## config.mk

```make
export PLATFORM = asap7
export DESIGN_NAME = mc_ctrl_flat
export DESIGN_NICKNAME = d
export VERILOG_FILES = /design/src/rtl/mc_ctrl_pkg.sv /design/src/rtl/mc_ctrl_if.sv /design/src/rtl/mc_ctrl_decode.sv /design/src/rtl/mc_ctrl.sv /design/src/flat_wrapper.sv
export SDC_FILE = /design/constraint.sdc
export NUM_CORES = 1
export LEC_CHECK = 0
export ABC_AREA = 1
export BUFFER_PORTS_ARGS = -buffer_cell BUFx2_ASAP7_75t_R
export CAP_MARGIN = 20
export CORE_MARGIN = 1
export CORE_UTILIZATION = 55
export CORNER = BC
export DETAILED_ROUTE_END_ITERATION = 8
export GPL_ROUTABILITY_DRIVEN = 0
export PLACE_DENSITY = 0.83
export SLEW_MARGIN = 30
export SYNTH_ARGS = -nofsm -noshare
export SYNTH_HDL_FRONTEND = slang
export SYNTH_SLANG_ARGS = --single-unit
```

## constraint.sdc

```tcl
# times in ps, capacitances in fF
create_clock -name clk -period 280 [get_ports clk]
set_input_delay 14 -clock clk [delete_from_list [all_inputs] [get_ports clk]]
set_output_delay 14 -clock clk [all_outputs]
set_load 10 [all_outputs]
```

## src/rtl/mc_ctrl_pkg.sv

```systemverilog
// Shared definitions for the multi-cycle RV32I control unit: opcodes, FSM states,
// datapath select codes and the instruction-class flags handed from decoder to FSM.
package mc_ctrl_pkg;

    localparam logic [6:0] OPC_LUI      = 7'b0110111;
    localparam logic [6:0] OPC_AUIPC    = 7'b0010111;
    localparam logic [6:0] OPC_JAL      = 7'b1101111;
    localparam logic [6:0] OPC_JALR     = 7'b1100111;
    localparam logic [6:0] OPC_BRANCH   = 7'b1100011;
    localparam logic [6:0] OPC_LOAD     = 7'b0000011;
    localparam logic [6:0] OPC_STORE    = 7'b0100011;
    localparam logic [6:0] OPC_OP_IMM   = 7'b0010011;
    localparam logic [6:0] OPC_OP       = 7'b0110011;
    localparam logic [6:0] OPC_MISC_MEM = 7'b0001111;
    localparam logic [6:0] OPC_SYSTEM   = 7'b1110011;

    localparam logic [31:0] INSN_EBREAK = 32'h0010_0073;

    localparam logic [3:0] ALU_ADD = 4'b0000;

    localparam logic [2:0] IMM_NONE = 3'd0;
    localparam logic [2:0] IMM_I    = 3'd1;
    localparam logic [2:0] IMM_B    = 3'd2;
    localparam logic [2:0] IMM_S    = 3'd3;
    localparam logic [2:0] IMM_J    = 3'd4;
    localparam logic [2:0] IMM_U    = 3'd5;

    localparam logic [1:0] WB_ALU = 2'b00;
    localparam logic [1:0] WB_PC4 = 2'b01;
    localparam logic [1:0] WB_MEM = 2'b10;
    localparam logic [1:0] WB_IMM = 2'b11;

    localparam logic [1:0] PC_PLUS4  = 2'b00;
    localparam logic [1:0] PC_ALU    = 2'b01;
    localparam logic [1:0] PC_ALU_AL = 2'b10;

    typedef enum logic [2:0] {
        ST_IF,
        ST_ID,
        ST_EX,
        ST_MEM,
        ST_WB,
        ST_HALT
    } state_e;

    typedef struct packed {
        logic jal;
        logic jalr;
        logic branch;
        logic load;
        logic store;
        logic illegal;
    } iclass_t;

endpackage

```

## src/rtl/mc_ctrl_if.sv

```systemverilog
// Bus between the control unit (master) and the IR/PC registers, memories and
// datapath muxes (slave).
interface mc_ctrl_if #(
    parameter int CNT_W = 32
);
    logic [31:0]      ir;
    logic             imem_rdy;
    logic             dmem_rdy;
    logic             br_taken;
    logic             imem_req;
    logic             dmem_req;
    logic             dmem_we;
    logic             ir_we;
    logic             pc_we;
    logic [1:0]       pc_sel;
    logic             rf_we;
    logic [1:0]       wb_sel;
    logic             op1_sel;
    logic             op2_sel;
    logic [3:0]       alu_ctrl;
    logic [2:0]       imm_type;
    logic             br_en;
    logic [2:0]       br_f3;
    logic             halt;
    logic             illegal;
    logic             bus_err;
    logic [CNT_W-1:0] instret;

    modport master (
        input  ir, imem_rdy, dmem_rdy, br_taken,
        output imem_req, dmem_req, dmem_we, ir_we, pc_we, pc_sel, rf_we, wb_sel,
               op1_sel, op2_sel, alu_ctrl, imm_type, br_en, br_f3, halt, illegal,
               bus_err, instret
    );

    modport slave (
        output ir, imem_rdy, dmem_rdy, br_taken,
        input  imem_req, dmem_req, dmem_we, ir_we, pc_we, pc_sel, rf_we, wb_sel,
               op1_sel, op2_sel, alu_ctrl, imm_type, br_en, br_f3, halt, illegal,
               bus_err, instret
    );
endinterface

```

## src/rtl/mc_ctrl_decode.sv

```systemverilog
// Combinational RV32I decode: instruction class flags for the FSM plus the
// datapath selects (ALU op, immediate format, operand and write-back muxes).
module mc_ctrl_decode
    import mc_ctrl_pkg::*;
(
    input  logic [6:0] opcode,
    input  logic [2:0] funct3,
    input  logic       f7b5,
    output iclass_t    cls,
    output logic [3:0] alu_ctrl,
    output logic [2:0] imm_type,
    output logic [1:0] wb_sel,
    output logic       op1_sel,
    output logic       op2_sel
);

    always_comb begin
        cls      = '0;
        alu_ctrl = ALU_ADD;
        imm_type = IMM_NONE;
        wb_sel   = WB_ALU;
        op1_sel  = 1'b0;
        op2_sel  = 1'b1;
        case (opcode)
            OPC_OP: begin
                op2_sel  = 1'b0;
                alu_ctrl = {f7b5, funct3};
            end
            OPC_OP_IMM: begin
                imm_type = IMM_I;
                // funct7[5] only distinguishes SRLI/SRAI; elsewhere it is immediate bits
                alu_ctrl = {f7b5 & (funct3 == 3'b101), funct3};
            end
            OPC_LOAD: begin
                cls.load = 1'b1;
                imm_type = IMM_I;
                wb_sel   = WB_MEM;
            end
            OPC_STORE: begin
                cls.store = 1'b1;
                imm_type  = IMM_S;
            end
            OPC_BRANCH: begin
                cls.branch = 1'b1;
                op1_sel    = 1'b1;
                imm_type   = IMM_B;
            end
            OPC_JAL: begin
                cls.jal  = 1'b1;
                op1_sel  = 1'b1;
                imm_type = IMM_J;
                wb_sel   = WB_PC4;
            end
            OPC_JALR: begin
                cls.jalr = 1'b1;
                imm_type = IMM_I;
                wb_sel   = WB_PC4;
            end
            OPC_LUI: begin
                imm_type = IMM_U;
                wb_sel   = WB_IMM;
            end
            OPC_AUIPC: begin
                op1_sel  = 1'b1;
                imm_type = IMM_U;
            end
            OPC_MISC_MEM, OPC_SYSTEM: ;
            default: cls.illegal = 1'b1;
        endcase
    end

endmodule

```

## src/rtl/mc_ctrl.sv

```systemverilog
// Multi-cycle RV32I control FSM (IF/ID/EX/MEM/WB/HALT) with memory-wait watchdog,
// sticky halt causes and retired-instruction counter.
module mc_ctrl
    import mc_ctrl_pkg::*;
#(
    parameter int TIMEOUT = 16,
    parameter int CNT_W   = 32
) (
    input  logic      clk,
    input  logic      rstn,
    mc_ctrl_if.master bus
);

    localparam int WC_W = (TIMEOUT < 1) ? 1 : $clog2(TIMEOUT + 1);

    state_e           state;
    logic             run;
    logic [WC_W-1:0]  wait_cnt;
    logic [CNT_W-1:0] instret;
    logic             illegal_q;
    logic             bus_err_q;
    iclass_t          cls;
    logic             wd_expire;
    logic             in_if;
    logic             in_ex;
    logic             ex_jump;

    mc_ctrl_decode u_decode (
        .opcode   (bus.ir[6:0]),
        .funct3   (bus.ir[14:12]),
        .f7b5     (bus.ir[30]),
        .cls      (cls),
        .alu_ctrl (bus.alu_ctrl),
        .imm_type (bus.imm_type),
        .wb_sel   (bus.wb_sel),
        .op1_sel  (bus.op1_sel),
        .op2_sel  (bus.op2_sel)
    );

    assign wd_expire = (TIMEOUT != 0) && (wait_cnt == WC_W'(TIMEOUT));

    // run holds IF strobes low through reset and the release cycle
    always_ff @(posedge clk or negedge rstn) begin
        if (!rstn) begin
            state     <= ST_IF;
            run       <= 1'b0;
            wait_cnt  <= '0;
            instret   <= '0;
            illegal_q <= 1'b0;
            bus_err_q <= 1'b0;
        end else begin
            run <= 1'b1;
            case (state)
                ST_IF: begin
                    if (run) begin
                        if (bus.imem_rdy) begin
                            state    <= ST_ID;
                            wait_cnt <= '0;
                        end else if (wd_expire) begin
                            state     <= ST_HALT;
                            bus_err_q <= 1'b1;
                            wait_cnt  <= '0;
                        end else if (TIMEOUT != 0) begin
                            wait_cnt <= wait_cnt + WC_W'(1);
                        end
                    end
                end
                ST_ID: begin
                    if (bus.ir == INSN_EBREAK) begin
                        state <= ST_HALT;
                    end else if (cls.illegal) begin
                        state     <= ST_HALT;
                        illegal_q <= 1'b1;
                    end else begin
                        state <= ST_EX;
                    end
                end
                ST_EX: begin
                    if (cls.branch) begin
                        state   <= ST_IF;
                        instret <= instret + CNT_W'(1);
                    end else if (cls.load || cls.store) begin
                        state <= ST_MEM;
                    end else begin
                        state <= ST_WB;
                    end
                end
                ST_MEM: begin
                    if (bus.dmem_rdy) begin
                        wait_cnt <= '0;
                        if (cls.store) begin
                            state   <= ST_IF;
                            instret <= instret + CNT_W'(1);
                        end else begin
                            state <= ST_WB;
                        end
                    end else if (wd_expire) begin
                        state     <= ST_HALT;
                        bus_err_q <= 1'b1;
                        wait_cnt  <= '0;
                    end else if (TIMEOUT != 0) begin
                        wait_cnt <= wait_cnt + WC_W'(1);
                    end
                end
                ST_WB: begin
                    state   <= ST_IF;
                    instret <= instret + CNT_W'(1);
                end
                ST_HALT: ;
                default: state <= ST_HALT;
            endcase
        end
    end

    assign in_if   = run && (state == ST_IF);
    assign in_ex   = (state == ST_EX);
    assign ex_jump = cls.jal || cls.jalr || (cls.branch && bus.br_taken);

    assign bus.imem_req = in_if;
    assign bus.ir_we    = in_if && bus.imem_rdy;
    assign bus.pc_we    = (in_if && bus.imem_rdy) || (in_ex && ex_jump);
    assign bus.pc_sel   = !(in_ex && ex_jump) ? PC_PLUS4 :
                          cls.jalr            ? PC_ALU_AL : PC_ALU;
    assign bus.dmem_req = (state == ST_MEM);
    assign bus.dmem_we  = (state == ST_MEM) && cls.store;
    assign bus.rf_we    = (state == ST_WB);
    assign bus.br_en    = in_ex && cls.branch;
    assign bus.br_f3    = bus.ir[14:12];
    assign bus.halt     = (state == ST_HALT);
    assign bus.illegal  = illegal_q;
    assign bus.bus_err  = bus_err_q;
    assign bus.instret  = instret;

endmodule

```

## src/flat_wrapper.sv

```systemverilog
// flat-port wrapper written by rule: the top's interface ports become plain ports
module mc_ctrl_flat import mc_ctrl_pkg::*;
#(
    parameter int TIMEOUT = 16,
    parameter int CNT_W   = 32
)
  (clk, rstn, bus_ir, bus_imem_rdy, bus_dmem_rdy, bus_br_taken, bus_imem_req, bus_dmem_req, bus_dmem_we, bus_ir_we, bus_pc_we, bus_pc_sel, bus_rf_we, bus_wb_sel, bus_op1_sel, bus_op2_sel, bus_alu_ctrl, bus_imm_type, bus_br_en, bus_br_f3, bus_halt, bus_illegal, bus_bus_err, bus_instret);
  mc_ctrl_if #(.CNT_W(CNT_W)) bus_i ();
  input  logic clk;
  input  logic rstn;
  input wire logic [$bits(bus_i.ir)-1:0] bus_ir;
  input wire logic [$bits(bus_i.imem_rdy)-1:0] bus_imem_rdy;
  input wire logic [$bits(bus_i.dmem_rdy)-1:0] bus_dmem_rdy;
  input wire logic [$bits(bus_i.br_taken)-1:0] bus_br_taken;
  output wire logic [$bits(bus_i.imem_req)-1:0] bus_imem_req;
  output wire logic [$bits(bus_i.dmem_req)-1:0] bus_dmem_req;
  output wire logic [$bits(bus_i.dmem_we)-1:0] bus_dmem_we;
  output wire logic [$bits(bus_i.ir_we)-1:0] bus_ir_we;
  output wire logic [$bits(bus_i.pc_we)-1:0] bus_pc_we;
  output wire logic [$bits(bus_i.pc_sel)-1:0] bus_pc_sel;
  output wire logic [$bits(bus_i.rf_we)-1:0] bus_rf_we;
  output wire logic [$bits(bus_i.wb_sel)-1:0] bus_wb_sel;
  output wire logic [$bits(bus_i.op1_sel)-1:0] bus_op1_sel;
  output wire logic [$bits(bus_i.op2_sel)-1:0] bus_op2_sel;
  output wire logic [$bits(bus_i.alu_ctrl)-1:0] bus_alu_ctrl;
  output wire logic [$bits(bus_i.imm_type)-1:0] bus_imm_type;
  output wire logic [$bits(bus_i.br_en)-1:0] bus_br_en;
  output wire logic [$bits(bus_i.br_f3)-1:0] bus_br_f3;
  output wire logic [$bits(bus_i.halt)-1:0] bus_halt;
  output wire logic [$bits(bus_i.illegal)-1:0] bus_illegal;
  output wire logic [$bits(bus_i.bus_err)-1:0] bus_bus_err;
  output wire logic [$bits(bus_i.instret)-1:0] bus_instret;
  assign bus_i.ir = bus_ir;
  assign bus_i.imem_rdy = bus_imem_rdy;
  assign bus_i.dmem_rdy = bus_dmem_rdy;
  assign bus_i.br_taken = bus_br_taken;
  assign bus_imem_req = bus_i.imem_req;
  assign bus_dmem_req = bus_i.dmem_req;
  assign bus_dmem_we = bus_i.dmem_we;
  assign bus_ir_we = bus_i.ir_we;
  assign bus_pc_we = bus_i.pc_we;
  assign bus_pc_sel = bus_i.pc_sel;
  assign bus_rf_we = bus_i.rf_we;
  assign bus_wb_sel = bus_i.wb_sel;
  assign bus_op1_sel = bus_i.op1_sel;
  assign bus_op2_sel = bus_i.op2_sel;
  assign bus_alu_ctrl = bus_i.alu_ctrl;
  assign bus_imm_type = bus_i.imm_type;
  assign bus_br_en = bus_i.br_en;
  assign bus_br_f3 = bus_i.br_f3;
  assign bus_halt = bus_i.halt;
  assign bus_illegal = bus_i.illegal;
  assign bus_bus_err = bus_i.bus_err;
  assign bus_instret = bus_i.instret;
  mc_ctrl #(.TIMEOUT(TIMEOUT), .CNT_W(CNT_W)) u_core (.clk(clk), .rstn(rstn), .bus(bus_i));
endmodule
```

==> impl_metrics.yaml, run 1 <==
drt:
  routed_wl_um: 880
  antenna_left: 0
  firstDrtPassIters: 2
  wl_m4_um: 96
  drtIter0Drc: 72
  wirelength_m2_um: 284
  drc: 0
  num_vias: 3451
  wl_m3_um: 448
  via_per_inst: 6.15
  wl_per_cell_um: 1.57
worst_setup_path:
  cp_common_cell: "AND3x1"
  critPathBufInv: 2
  cp_slowest_cell: "DFFASRHQNx1"
  rrSetupSlack_ps: 27
  critPathMaxFanout: 6
  critical_path.top_delay_family: "flip-flops"
  cp-start-kind: "flop"
  crit_path_max_incr_delay_ps: 69
  setup.worst_path.class: "flop to output port"
  path_cells: "INVx3 -> AND3x1 -> AND3x1 -> AO22x1 -> OA21x2 -> BUFx2"
  worstPathArrival_ps: 249
  endpoint_kind: "output port"
  crit_required_ps: 266
finish:
  drive_above_1_share_pct: 36.2
  stdcell_count: 561
  nNetsFinal: 531
  areaGrowthSynthToFinish_pct: 23.2
  antenna_cells: 0
  final_cell_area_um2: 57.2
synthesis:
  async_flop_share_pct: 100
  syn_area_um2: 46.4
  yosys-top-cells-area: "DFFASRHQNx1 (35%), NOR2x1 (8.7%), XOR2x2 (7.3%)"
  synth_comb_area_leader: "simple AND/OR/NAND/NOR gates"
  yosysUniqueCellTypes: 40
  ys_seq_area_share_pct: 35.1
  synthTopCellsByCount: "INVx1 (53), NOR2x1 (46), DFFASRHQNx1 (43)"
  synth_warnings: 1
  synth_area_per_cell_um2: 0.131
  synth_compound_area_share_pct: 11.4
  synth_top_area_cell: "DFFASRHQNx1"
  synthAdderAreaFrac_pct: 0
  ys.flop_type: "DFFASRHQNx1"
  ys_seq_elements: 43
  synth_cells: 355
  synth_simple_gate_area_share_pct: 37.2
  post-synth-top-count-cell: "INVx1"
  synth_top_area_share_pct: 35.1
  synthXorXnorAreaFrac_pct: 7.98
timing:
  slew_headroom_pct: 57.4
  fmax_mhz: 3810
  setup_viol: 0
  worst_pin_slew_ps: 136
  skew_ps: 5.15
  tns_ps: 0
  finalCritPeriodShare_pct: 93.8
  drv_slew: 0
  hold_violations: 0
  rsz0062_at_grt: "false"
  finalCriticalPeriod_ps: 263
floorplan:
  die_h_um: 11.2
  rows: 33
  initial_core_util_pct: 57.1
  io-pin-count: 95
  dieArea_um2: 125
  core_um2: 81.3
  fp.dieW_um: 11.2
placed_design:
  io_buffers: 94
  dp_hpwl_um: 747
  placed_area_um2: 56.3
  dp.cells: 552
power_and_ir_drop:
  p_switching_w: 0.000473
  p_leak_nw: 31.1
  powerDensity_mw_per_mm2: 16500
  p_sw_share_pct: 50.1
  power.internal_w: 0.000471
  pwr-share-clk_pct: 14.1
  irDropWorstVdd_mv: 5.00
  combPwrFrac_pct: 54.3
  seqPwrFrac_pct: 31.7
grt:
  grt_overflow: 0
  grt_first_pass_wirelength_um: 1460
  grt_max_degree: 44
  gr-usage-all-layers_pct: 8.97
  grt_pass1_vias: 3381
cts:
  cts_buffers: 5
  insertion_delay_ps: 42
  cts_buffer_depth: 2
  cts_tree: "done"
  clkSlewWorstSetupHoldPaths_ps: 32
  cts_sinks: 43
  cts_root_buf: "BUFx2"
  h-tree-depth: 2
outcome:
  status: "complete, no violations"
job:
  max_cap_violations: 0
worst_hold_path:
  hp-class: "input pin to flop"
[worst paths after layout]
| kind | start | cells after the start | endpoint |
|---|---|---|---|
| hold reg to reg | u_core.bus.instret[9] | 1 | u_core.bus.instret[9] |
| max in group asynchronous | rstn | 2 | u_core.bus.instret[16] |
| setup reg to reg | u_core.state[1] | 8 | u_core.bus.instret[21] |
| min in group asynchronous | rstn | 2 | u_core.bus.instret[14] |
| setup / recovery | u_core.state[1] | 6 | bus_pc_sel[0] |
| hold / removal | bus_imem_rdy | 3 | u_core.wait_cnt[2] |
[cell type report]
type                       instances  area (µm²)
clock inverter                     1      0.0875
timing repair buffer              96        7.01
tap                               66        1.92
fill                             457        24.2
multi-input combinational        242        26.3
sequential                        43        16.3
tie                               44        1.92
clock buffer                       7       0.671
inverter                          62        2.95
[cell usage in the layout (no fill, tap or decap), types with 8 or more instances in the layout]
cell	count
BUFx2	101
OAI21x1	10
AOI21x1	8
NOR2x1	46
AO21x1	16
NOR3x1	12
XOR2x2	21
AND3x1	22
AND2x2	20
INVx1	53
NAND2x1	35
TIEHIx1	44
DFFASRHQNx1	43
[registers in the layout, summed over array words and instances (netlist names)]
register            count
u_core.bus.instret     32
u_core.wait_cnt         5
u_core.state            3
u_core.bus.bus_err      1
u_core.bus.illegal      1
u_core.run              1
[power groups by stage]
stage / Combinational, W / Sequential (W) / Clock (W)
global route: 0.000532 / 0.000303 / 0.000141
finish: 0.000512 / 0.000299 / 0.000133
floorplan: 0.000454 / 0.000293 / 0
CTS: 0.000514 / 0.000299 / 0.000135
global placement: 0.000507 / 0.000304 / 0
detailed placement: 0.000513 / 0.000305 / 0
[worst reg2reg max path: stages, from the launching register on]
cell         delay [ps]
DFFASRHQNx1          69
INVx3                17
AND3x1               33
AOI21x1              16
NAND2x2              25
INVx5                19
NAND2x1              23
NOR2x1               13
XOR2x2               25
[metrics by stage]
stage,utilization (%),hold slack (ps),power [W],setup WS [ps]
floorplan,-,-2.90,0.000747,41.6
global placement,69.3,38.9,0.000810,39.0
detailed placement,69.3,39.8,0.000818,33.3
CTS,70.3,3.91,0.000948,17.7
global route,70.3,2.50,0.000975,7.71
finish,70.3,5.33,0.000944,17.5
[timing repair]
item                                   CTS  global route
hold buffers                             1             0
endpoints found under the hold margin   22             0
gates resized for setup                  0             0
setup buffers                            0             0
[metal layers]
| metal | track usage [%] | part of all wire, % |
|---|---|---|
| M4 | 3.25 | 11 |
| M6 | 0 | 0 |
| M7 | 0 | 0 |
| M3 | 19.1 | 51 |
| M5 | 3.78 | 5.9 |
| M2 | 17.6 | 32 |
[logic make-up (layout without fill, tap and decap cells)]
group / Yosys count / in the layout
other cells: 1 / 44
simple gates: 170 / 170
flops: 43 / 43
compound gates: 49 / 49
xor+xnor: 23 / 23
buf+inv: 69 / 166
Note: power is estimated with default switching activity, not from simulation.
==> run 2, diff against run 1 <==
--- a/config.mk
+++ b/config.mk
@@ -13,6 +13,7 @@
 export CORNER = BC
 export DETAILED_ROUTE_END_ITERATION = 8
 export GPL_ROUTABILITY_DRIVEN = 0
+export GPL_TIMING_DRIVEN = 0
 export PLACE_DENSITY = 0.83
 export SLEW_MARGIN = 30
 export SYNTH_ARGS = -nofsm -noshare
==> impl_metrics.yaml, run 2 (synthesis gave the netlist of run 1 again) <==
outcome:
  status: "complete, no violations"
drt:
  via_per_inst: 6.03
  antenna_left: 0
  wl_per_cell_um: 1.49
  routed_wl_um: 842
  drtIter0Drc: 54
  drc: 0
  num_vias: 3417
  firstDrtPassIters: 2
finish:
  areaGrowthSynthToFinish_pct: 24.8
  fill_cells: 453
  drive_above_1_share_pct: 36.9
  layout_common_cells: "BUFx2 (103), INVx1 (53), NOR2x1 (46)"
  largest_reg_flops: 32
  nNetsFinal: 537
  stdcell_count: 567
  register_area_um2: 16.3
  top_regs: "u_core.bus.instret: 32 flops, u_core.wait_cnt: 5 flops, u_core.state: 3 flops"
  multi_input_area_um2: 26.3
  antenna_cells: 0
  final_common_cell: "BUFx2"
  regMostFlops: "u_core.bus.instret"
worst_setup_path:
  worstPathArrival_ps: 278
  endpoint_kind: "flop"
  crit_path_max_incr_delay_ps: 61
  cp-start-kind: "flop"
  r2r_cells: 9
  cp_slowest_cell: "DFFASRHQNx1"
  r2r_end: "u_core.bus.instret[25]"
  startpoint: "u_core.state[0]"
  setup.worst_path.class: "flop to flop"
  path_cells: "INVx2 -> NAND3x2 -> NOR2x2 -> AOI21x1 -> NAND2x2 -> INVx5 -> BUFx12f -> AND3x1 -> XOR2x2"
  critPathMaxFanout: 10
  critical_path.top_delay_family: "simple AND/OR/NAND/NOR gates"
  crit_required_ps: 308
  rrSetupSlack_ps: 30
  critPathBufInv: 3
  timing.rr.start: "u_core.state[0]"
timing:
  finalCriticalPeriod_ps: 250
  fin_ws_ps: 30.2
  setup_viol: 0
  rsz0062_at_grt: "false"
  drv_slew: 0
  skew_ps: 5.00
  worst_pin_slew_ps: 142
  fmax_mhz: 4000
  finalCritPeriodShare_pct: 89.2
  slew_headroom_pct: 55.5
  hold_violations: 0
  tns_ps: 0
  hold_slack_ps: 3.38
cts:
  cts_buffers: 5
  cts_hold_buf: 1
  cts_tree: "done"
  clkSlewWorstSetupHoldPaths_ps: 32
  insertion_delay_ps: 41
  ctsResizeCount: 0
  postCtsSetupBuffers: 0
  h-tree-depth: 2
  cts_sinks: 43
  cts_buffer_depth: 2
  cts_root_buf: "BUFx2"
power_and_ir_drop:
  powerDensity_mw_per_mm2: 16600
  irDropWorstVdd_mv: 5.55
  p_leak_nw: 31.9
placed_design:
  dp.cells: 558
  io_buffers: 94
  dp_worst_setup_slack_ps: 39.1
  dp_hpwl_um: 704
worst_hold_path:
  min_path_cells: 3
  hp-class: "input pin to flop"
  min_from: "bus_imem_rdy"
  hold-path-endpoint: "u_core.wait_cnt[2]"
grt:
  grt_max_degree: 44
  grt_first_pass_wirelength_um: 1430
  grt_overflow: 0
  gr-usage-all-layers_pct: 8.56
  grt_pass1_vias: 3422
floorplan:
  dieArea_um2: 125
  initial_core_util_pct: 57.1
  core_um2: 81.3
  rows: 33
  die_h_um: 11.2
  io-pin-count: 95
  fp.dieW_um: 11.2
job:
  max_cap_violations: 0
[run 2: how the worst max path moves through the flow]
stage / end / slack, ps / depth (start not counted)
2_1_floorplan: u_core.wait_cnt[3] / 42 / 8
3_3_place_gp: u_core.bus.instret[25] / 40 / 9
3_5_place_dp: u_core.bus.instret[25] / 39 / 9
4_1_cts: u_core.bus.instret[25] / 31 / 9
5_1_grt: u_core.bus.instret[25] / 21 / 9
6_report: u_core.bus.instret[25] / 30 / 9
[run 2: per-stage QoR]
step / instance area [µm²] / power (W) / util (%)
3_5_place_dp: 57.1 / 0.000836 / 70.2
2_1_floorplan: 48.3 / 0.000747 / -
3_3_place_gp: 57.1 / 0.000832 / 70.2
5_1_grt: 57.9 / 0.000998 / 71.2
4_1_cts: 57.9 / 0.000969 / 71.2
6_report: 57.9 / 0.000964 / 71.2
[run 2: where the power goes]
| group | switching (W) | leakage (nW) | internal, W |
|---|---|---|---|
| Combinational | 0.000350 | 26.5 | 0.000188 |
| Clock | 0.0000807 | 0.576 | 0.0000539 |
| Sequential | 0.0000475 | 4.82 | 0.000244 |
[run 2: per-layer routing]
metal,share of wire [%],GRT usage (%),routed length (µm),vias to the layer above
M7,0,0,0,-
M6,0,0,0,0
M5,5.6,3.07,47,0
M4,9.5,2.95,80,64
M3,50,18.0,420,193
M2,35,17.7,294,1797
M1,-,-,-,1363
[run 2: layout make-up]
cell class | instances | area share [%]
Tie cell | 44 | 3.32
Multi-Input combinational cell | 242 | 45.4
Sequential cell | 43 | 28.1
Clock buffer | 6 | 1.03
Clock inverter | 2 | 0.302
Tap cell | 66 | 3.32
Timing Repair Buffer | 95 | 12.0
Buffer | 7 | 1.44
Inverter | 62 | 5.09
[run 2: worst register-to-register path, delay by kind of cell, from the launching register on]
family,cells,stage delay (ps)
simple gates,4,80
compound gates,1,17
buf+inv,3,54
flops,1,61
xor+xnor,1,24
==> run 3, diff against run 2 <==
--- a/config.mk
+++ b/config.mk
@@ -15,6 +15,7 @@
 export GPL_ROUTABILITY_DRIVEN = 0
 export GPL_TIMING_DRIVEN = 0
 export PLACE_DENSITY = 0.83
+export SETUP_SLACK_MARGIN = 40.0
 export SLEW_MARGIN = 30
 export SYNTH_ARGS = -nofsm -noshare
 export SYNTH_HDL_FRONTEND = slang
==> impl_metrics.yaml, run 3 (synthesis gave the netlist of run 1 again) <==
power_and_ir_drop:
  p_leak_nw: 33.0
  powerDensity_mw_per_mm2: 16900
  irDropWorstVdd_mv: 5.58
floorplan:
  core_um2: 81.3
  die_h_um: 11.2
  dieArea_um2: 125
  fp.dieW_um: 11.2
  io-pin-count: 95
  initial_core_util_pct: 57.1
  rows: 33
finish:
  antenna_cells: 0
  regMostFlops: "u_core.bus.instret"
  final_common_cell: "BUFx2"
  nNetsFinal: 544
  layout_common_cells: "BUFx2 (101), INVx1 (53), NOR2x1 (45)"
  fill_cells: 449
  areaGrowthSynthToFinish_pct: 26.7
  drive_above_1_share_pct: 38.2
  top_regs: "u_core.bus.instret: 32 flops, u_core.wait_cnt: 5 flops, u_core.state: 3 flops"
  stdcell_count: 574
  largest_reg_flops: 32
job:
  max_cap_violations: 0
drt:
  num_vias: 3452
  drc: 0
  routed_wl_um: 855
  antenna_left: 0
  via_per_inst: 6.01
  wl_per_cell_um: 1.49
  drtIter0Drc: 54
  firstDrtPassIters: 3
cts:
  insertion_delay_ps: 41
  cts_sinks: 43
  cts_root_buf: "BUFx2"
  cts_buffers: 5
  cts_buffer_depth: 2
  h-tree-depth: 2
  cts_tree: "done"
  clkSlewWorstSetupHoldPaths_ps: 32
timing:
  skew_ps: 5.01
  setup_viol: 0
  slew_headroom_pct: 55.9
  fmax_mhz: 4330
  drv_slew: 0
  finalCritPeriodShare_pct: 82.5
  hold_violations: 0
  worst_pin_slew_ps: 141
  rsz0062_at_grt: "false"
  finalCriticalPeriod_ps: 231
  tns_ps: 0
grt:
  grt_max_degree: 44
  gr-usage-all-layers_pct: 8.64
  grt_first_pass_wirelength_um: 1440
  grt_pass1_vias: 3440
  grt_overflow: 0
worst_setup_path:
  crit_required_ps: 266
  cp-start-kind: "flop"
  endpoint_kind: "output port"
  critPathMaxFanout: 6
  worstPathArrival_ps: 217
  setup.worst_path.class: "flop to output port"
placed_design:
  io_buffers: 94
  dp_hpwl_um: 704
  dp.cells: 558
outcome:
  status: "complete, no violations"
worst_hold_path:
  hp-class: "input pin to flop"
==> run 3: cell types whose count changed in the layout (fill, tap and decap cells not counted), sizes merged <==
cell  previous run  this run
BUF            108       115
==> run 3: area by class of cell <==
type	count	area, µm²	share of cell area, %
multi-input cells	242	26.5	45.0
flip-flops and latches	43	16.3	27.7
repair buffers	102	7.65	13.0
inverters	62	2.95	5.01
well taps	66	1.92	3.27
tie cells	44	1.92	3.27
plain buffers	7	0.831	1.41
clock buffers	6	0.598	1.02
clock inverters	2	0.175	0.297
==> run 3: worst max-delay path: stages, from the launching register on <==
cell         delay (ps)
DFFASRHQNx1          46
BUFx6f               18
INVx3                 9
AND3x4               23
AND3x1               20
AO22x1               19
OA21x2               17
BUFx3                21
==> run 3: repair_timing <==
item,4_1_cts,5_1_grt
endpoints found under the hold margin,31,0
pin swaps,0,2
resized for setup,2,4
setup buffers,1,6
endpoints found under the setup margin,5,6
hold buffers,1,0
==> run 3: layer usage <==
layer | vias to the layer above | track usage (%) | wire (µm)
M7 | - | 0 | 0
M6 | 0 | 0 | 0
M2 | 1817 | 17.7 | 290
M5 | 0 | 3.07 | 47
M1 | 1377 | - | -
M3 | 196 | 18.3 | 435
M4 | 62 | 2.95 | 82
==> run 3: per-stage QoR <==
| step | util (%) | total power [W] | hold WS, ps | area [µm²] | setup slack (ps) |
|---|---|---|---|---|---|
| 2_1_floorplan | - | 0.000747 | -2.90 | 48.3 | 41.6 |
| 3_3_place_gp | 70.2 | 0.000832 | 38.6 | 57.1 | 39.7 |
| 3_5_place_dp | 70.2 | 0.000836 | 39.8 | 57.1 | 39.1 |
| 4_1_cts | 71.4 | 0.000973 | 2.64 | 58.0 | 41.7 |
| 5_1_grt | 72.3 | 0.00103 | 2.84 | 58.8 | 40.9 |
| 6_report | 72.3 | 0.000991 | 4.13 | 58.8 | 49.1 |
==> run 3: final timing paths <==
path / endpoint / slack [ps] / startpoint / cells after the start
max: bus_pc_sel[0] / 49 / u_core.state[1] / 7
min: u_core.wait_cnt[2] / 4 / bus_imem_rdy / 3
max reg2reg: u_core.bus.instret[30] / 49 / u_core.state[0] / 10
min reg2reg: u_core.bus.instret[9] / 40 / u_core.bus.instret[9] / 1
max in group asynchronous: u_core.wait_cnt[3] / 242 / rstn / 2
min in group asynchronous: u_core.bus.instret[27] / 6 / rstn / 2
==> run 3: report_power, final <==
group	leakage, nW	total [W]	internal (W)	switching, W
Combinational	27.6	0.000569	0.000208	0.000360
Clock	0.576	0.000134	0.0000539	0.0000803
Sequential	4.82	0.000288	0.000244	0.0000440
Total	33.0	0.000991	0.000507	0.000485
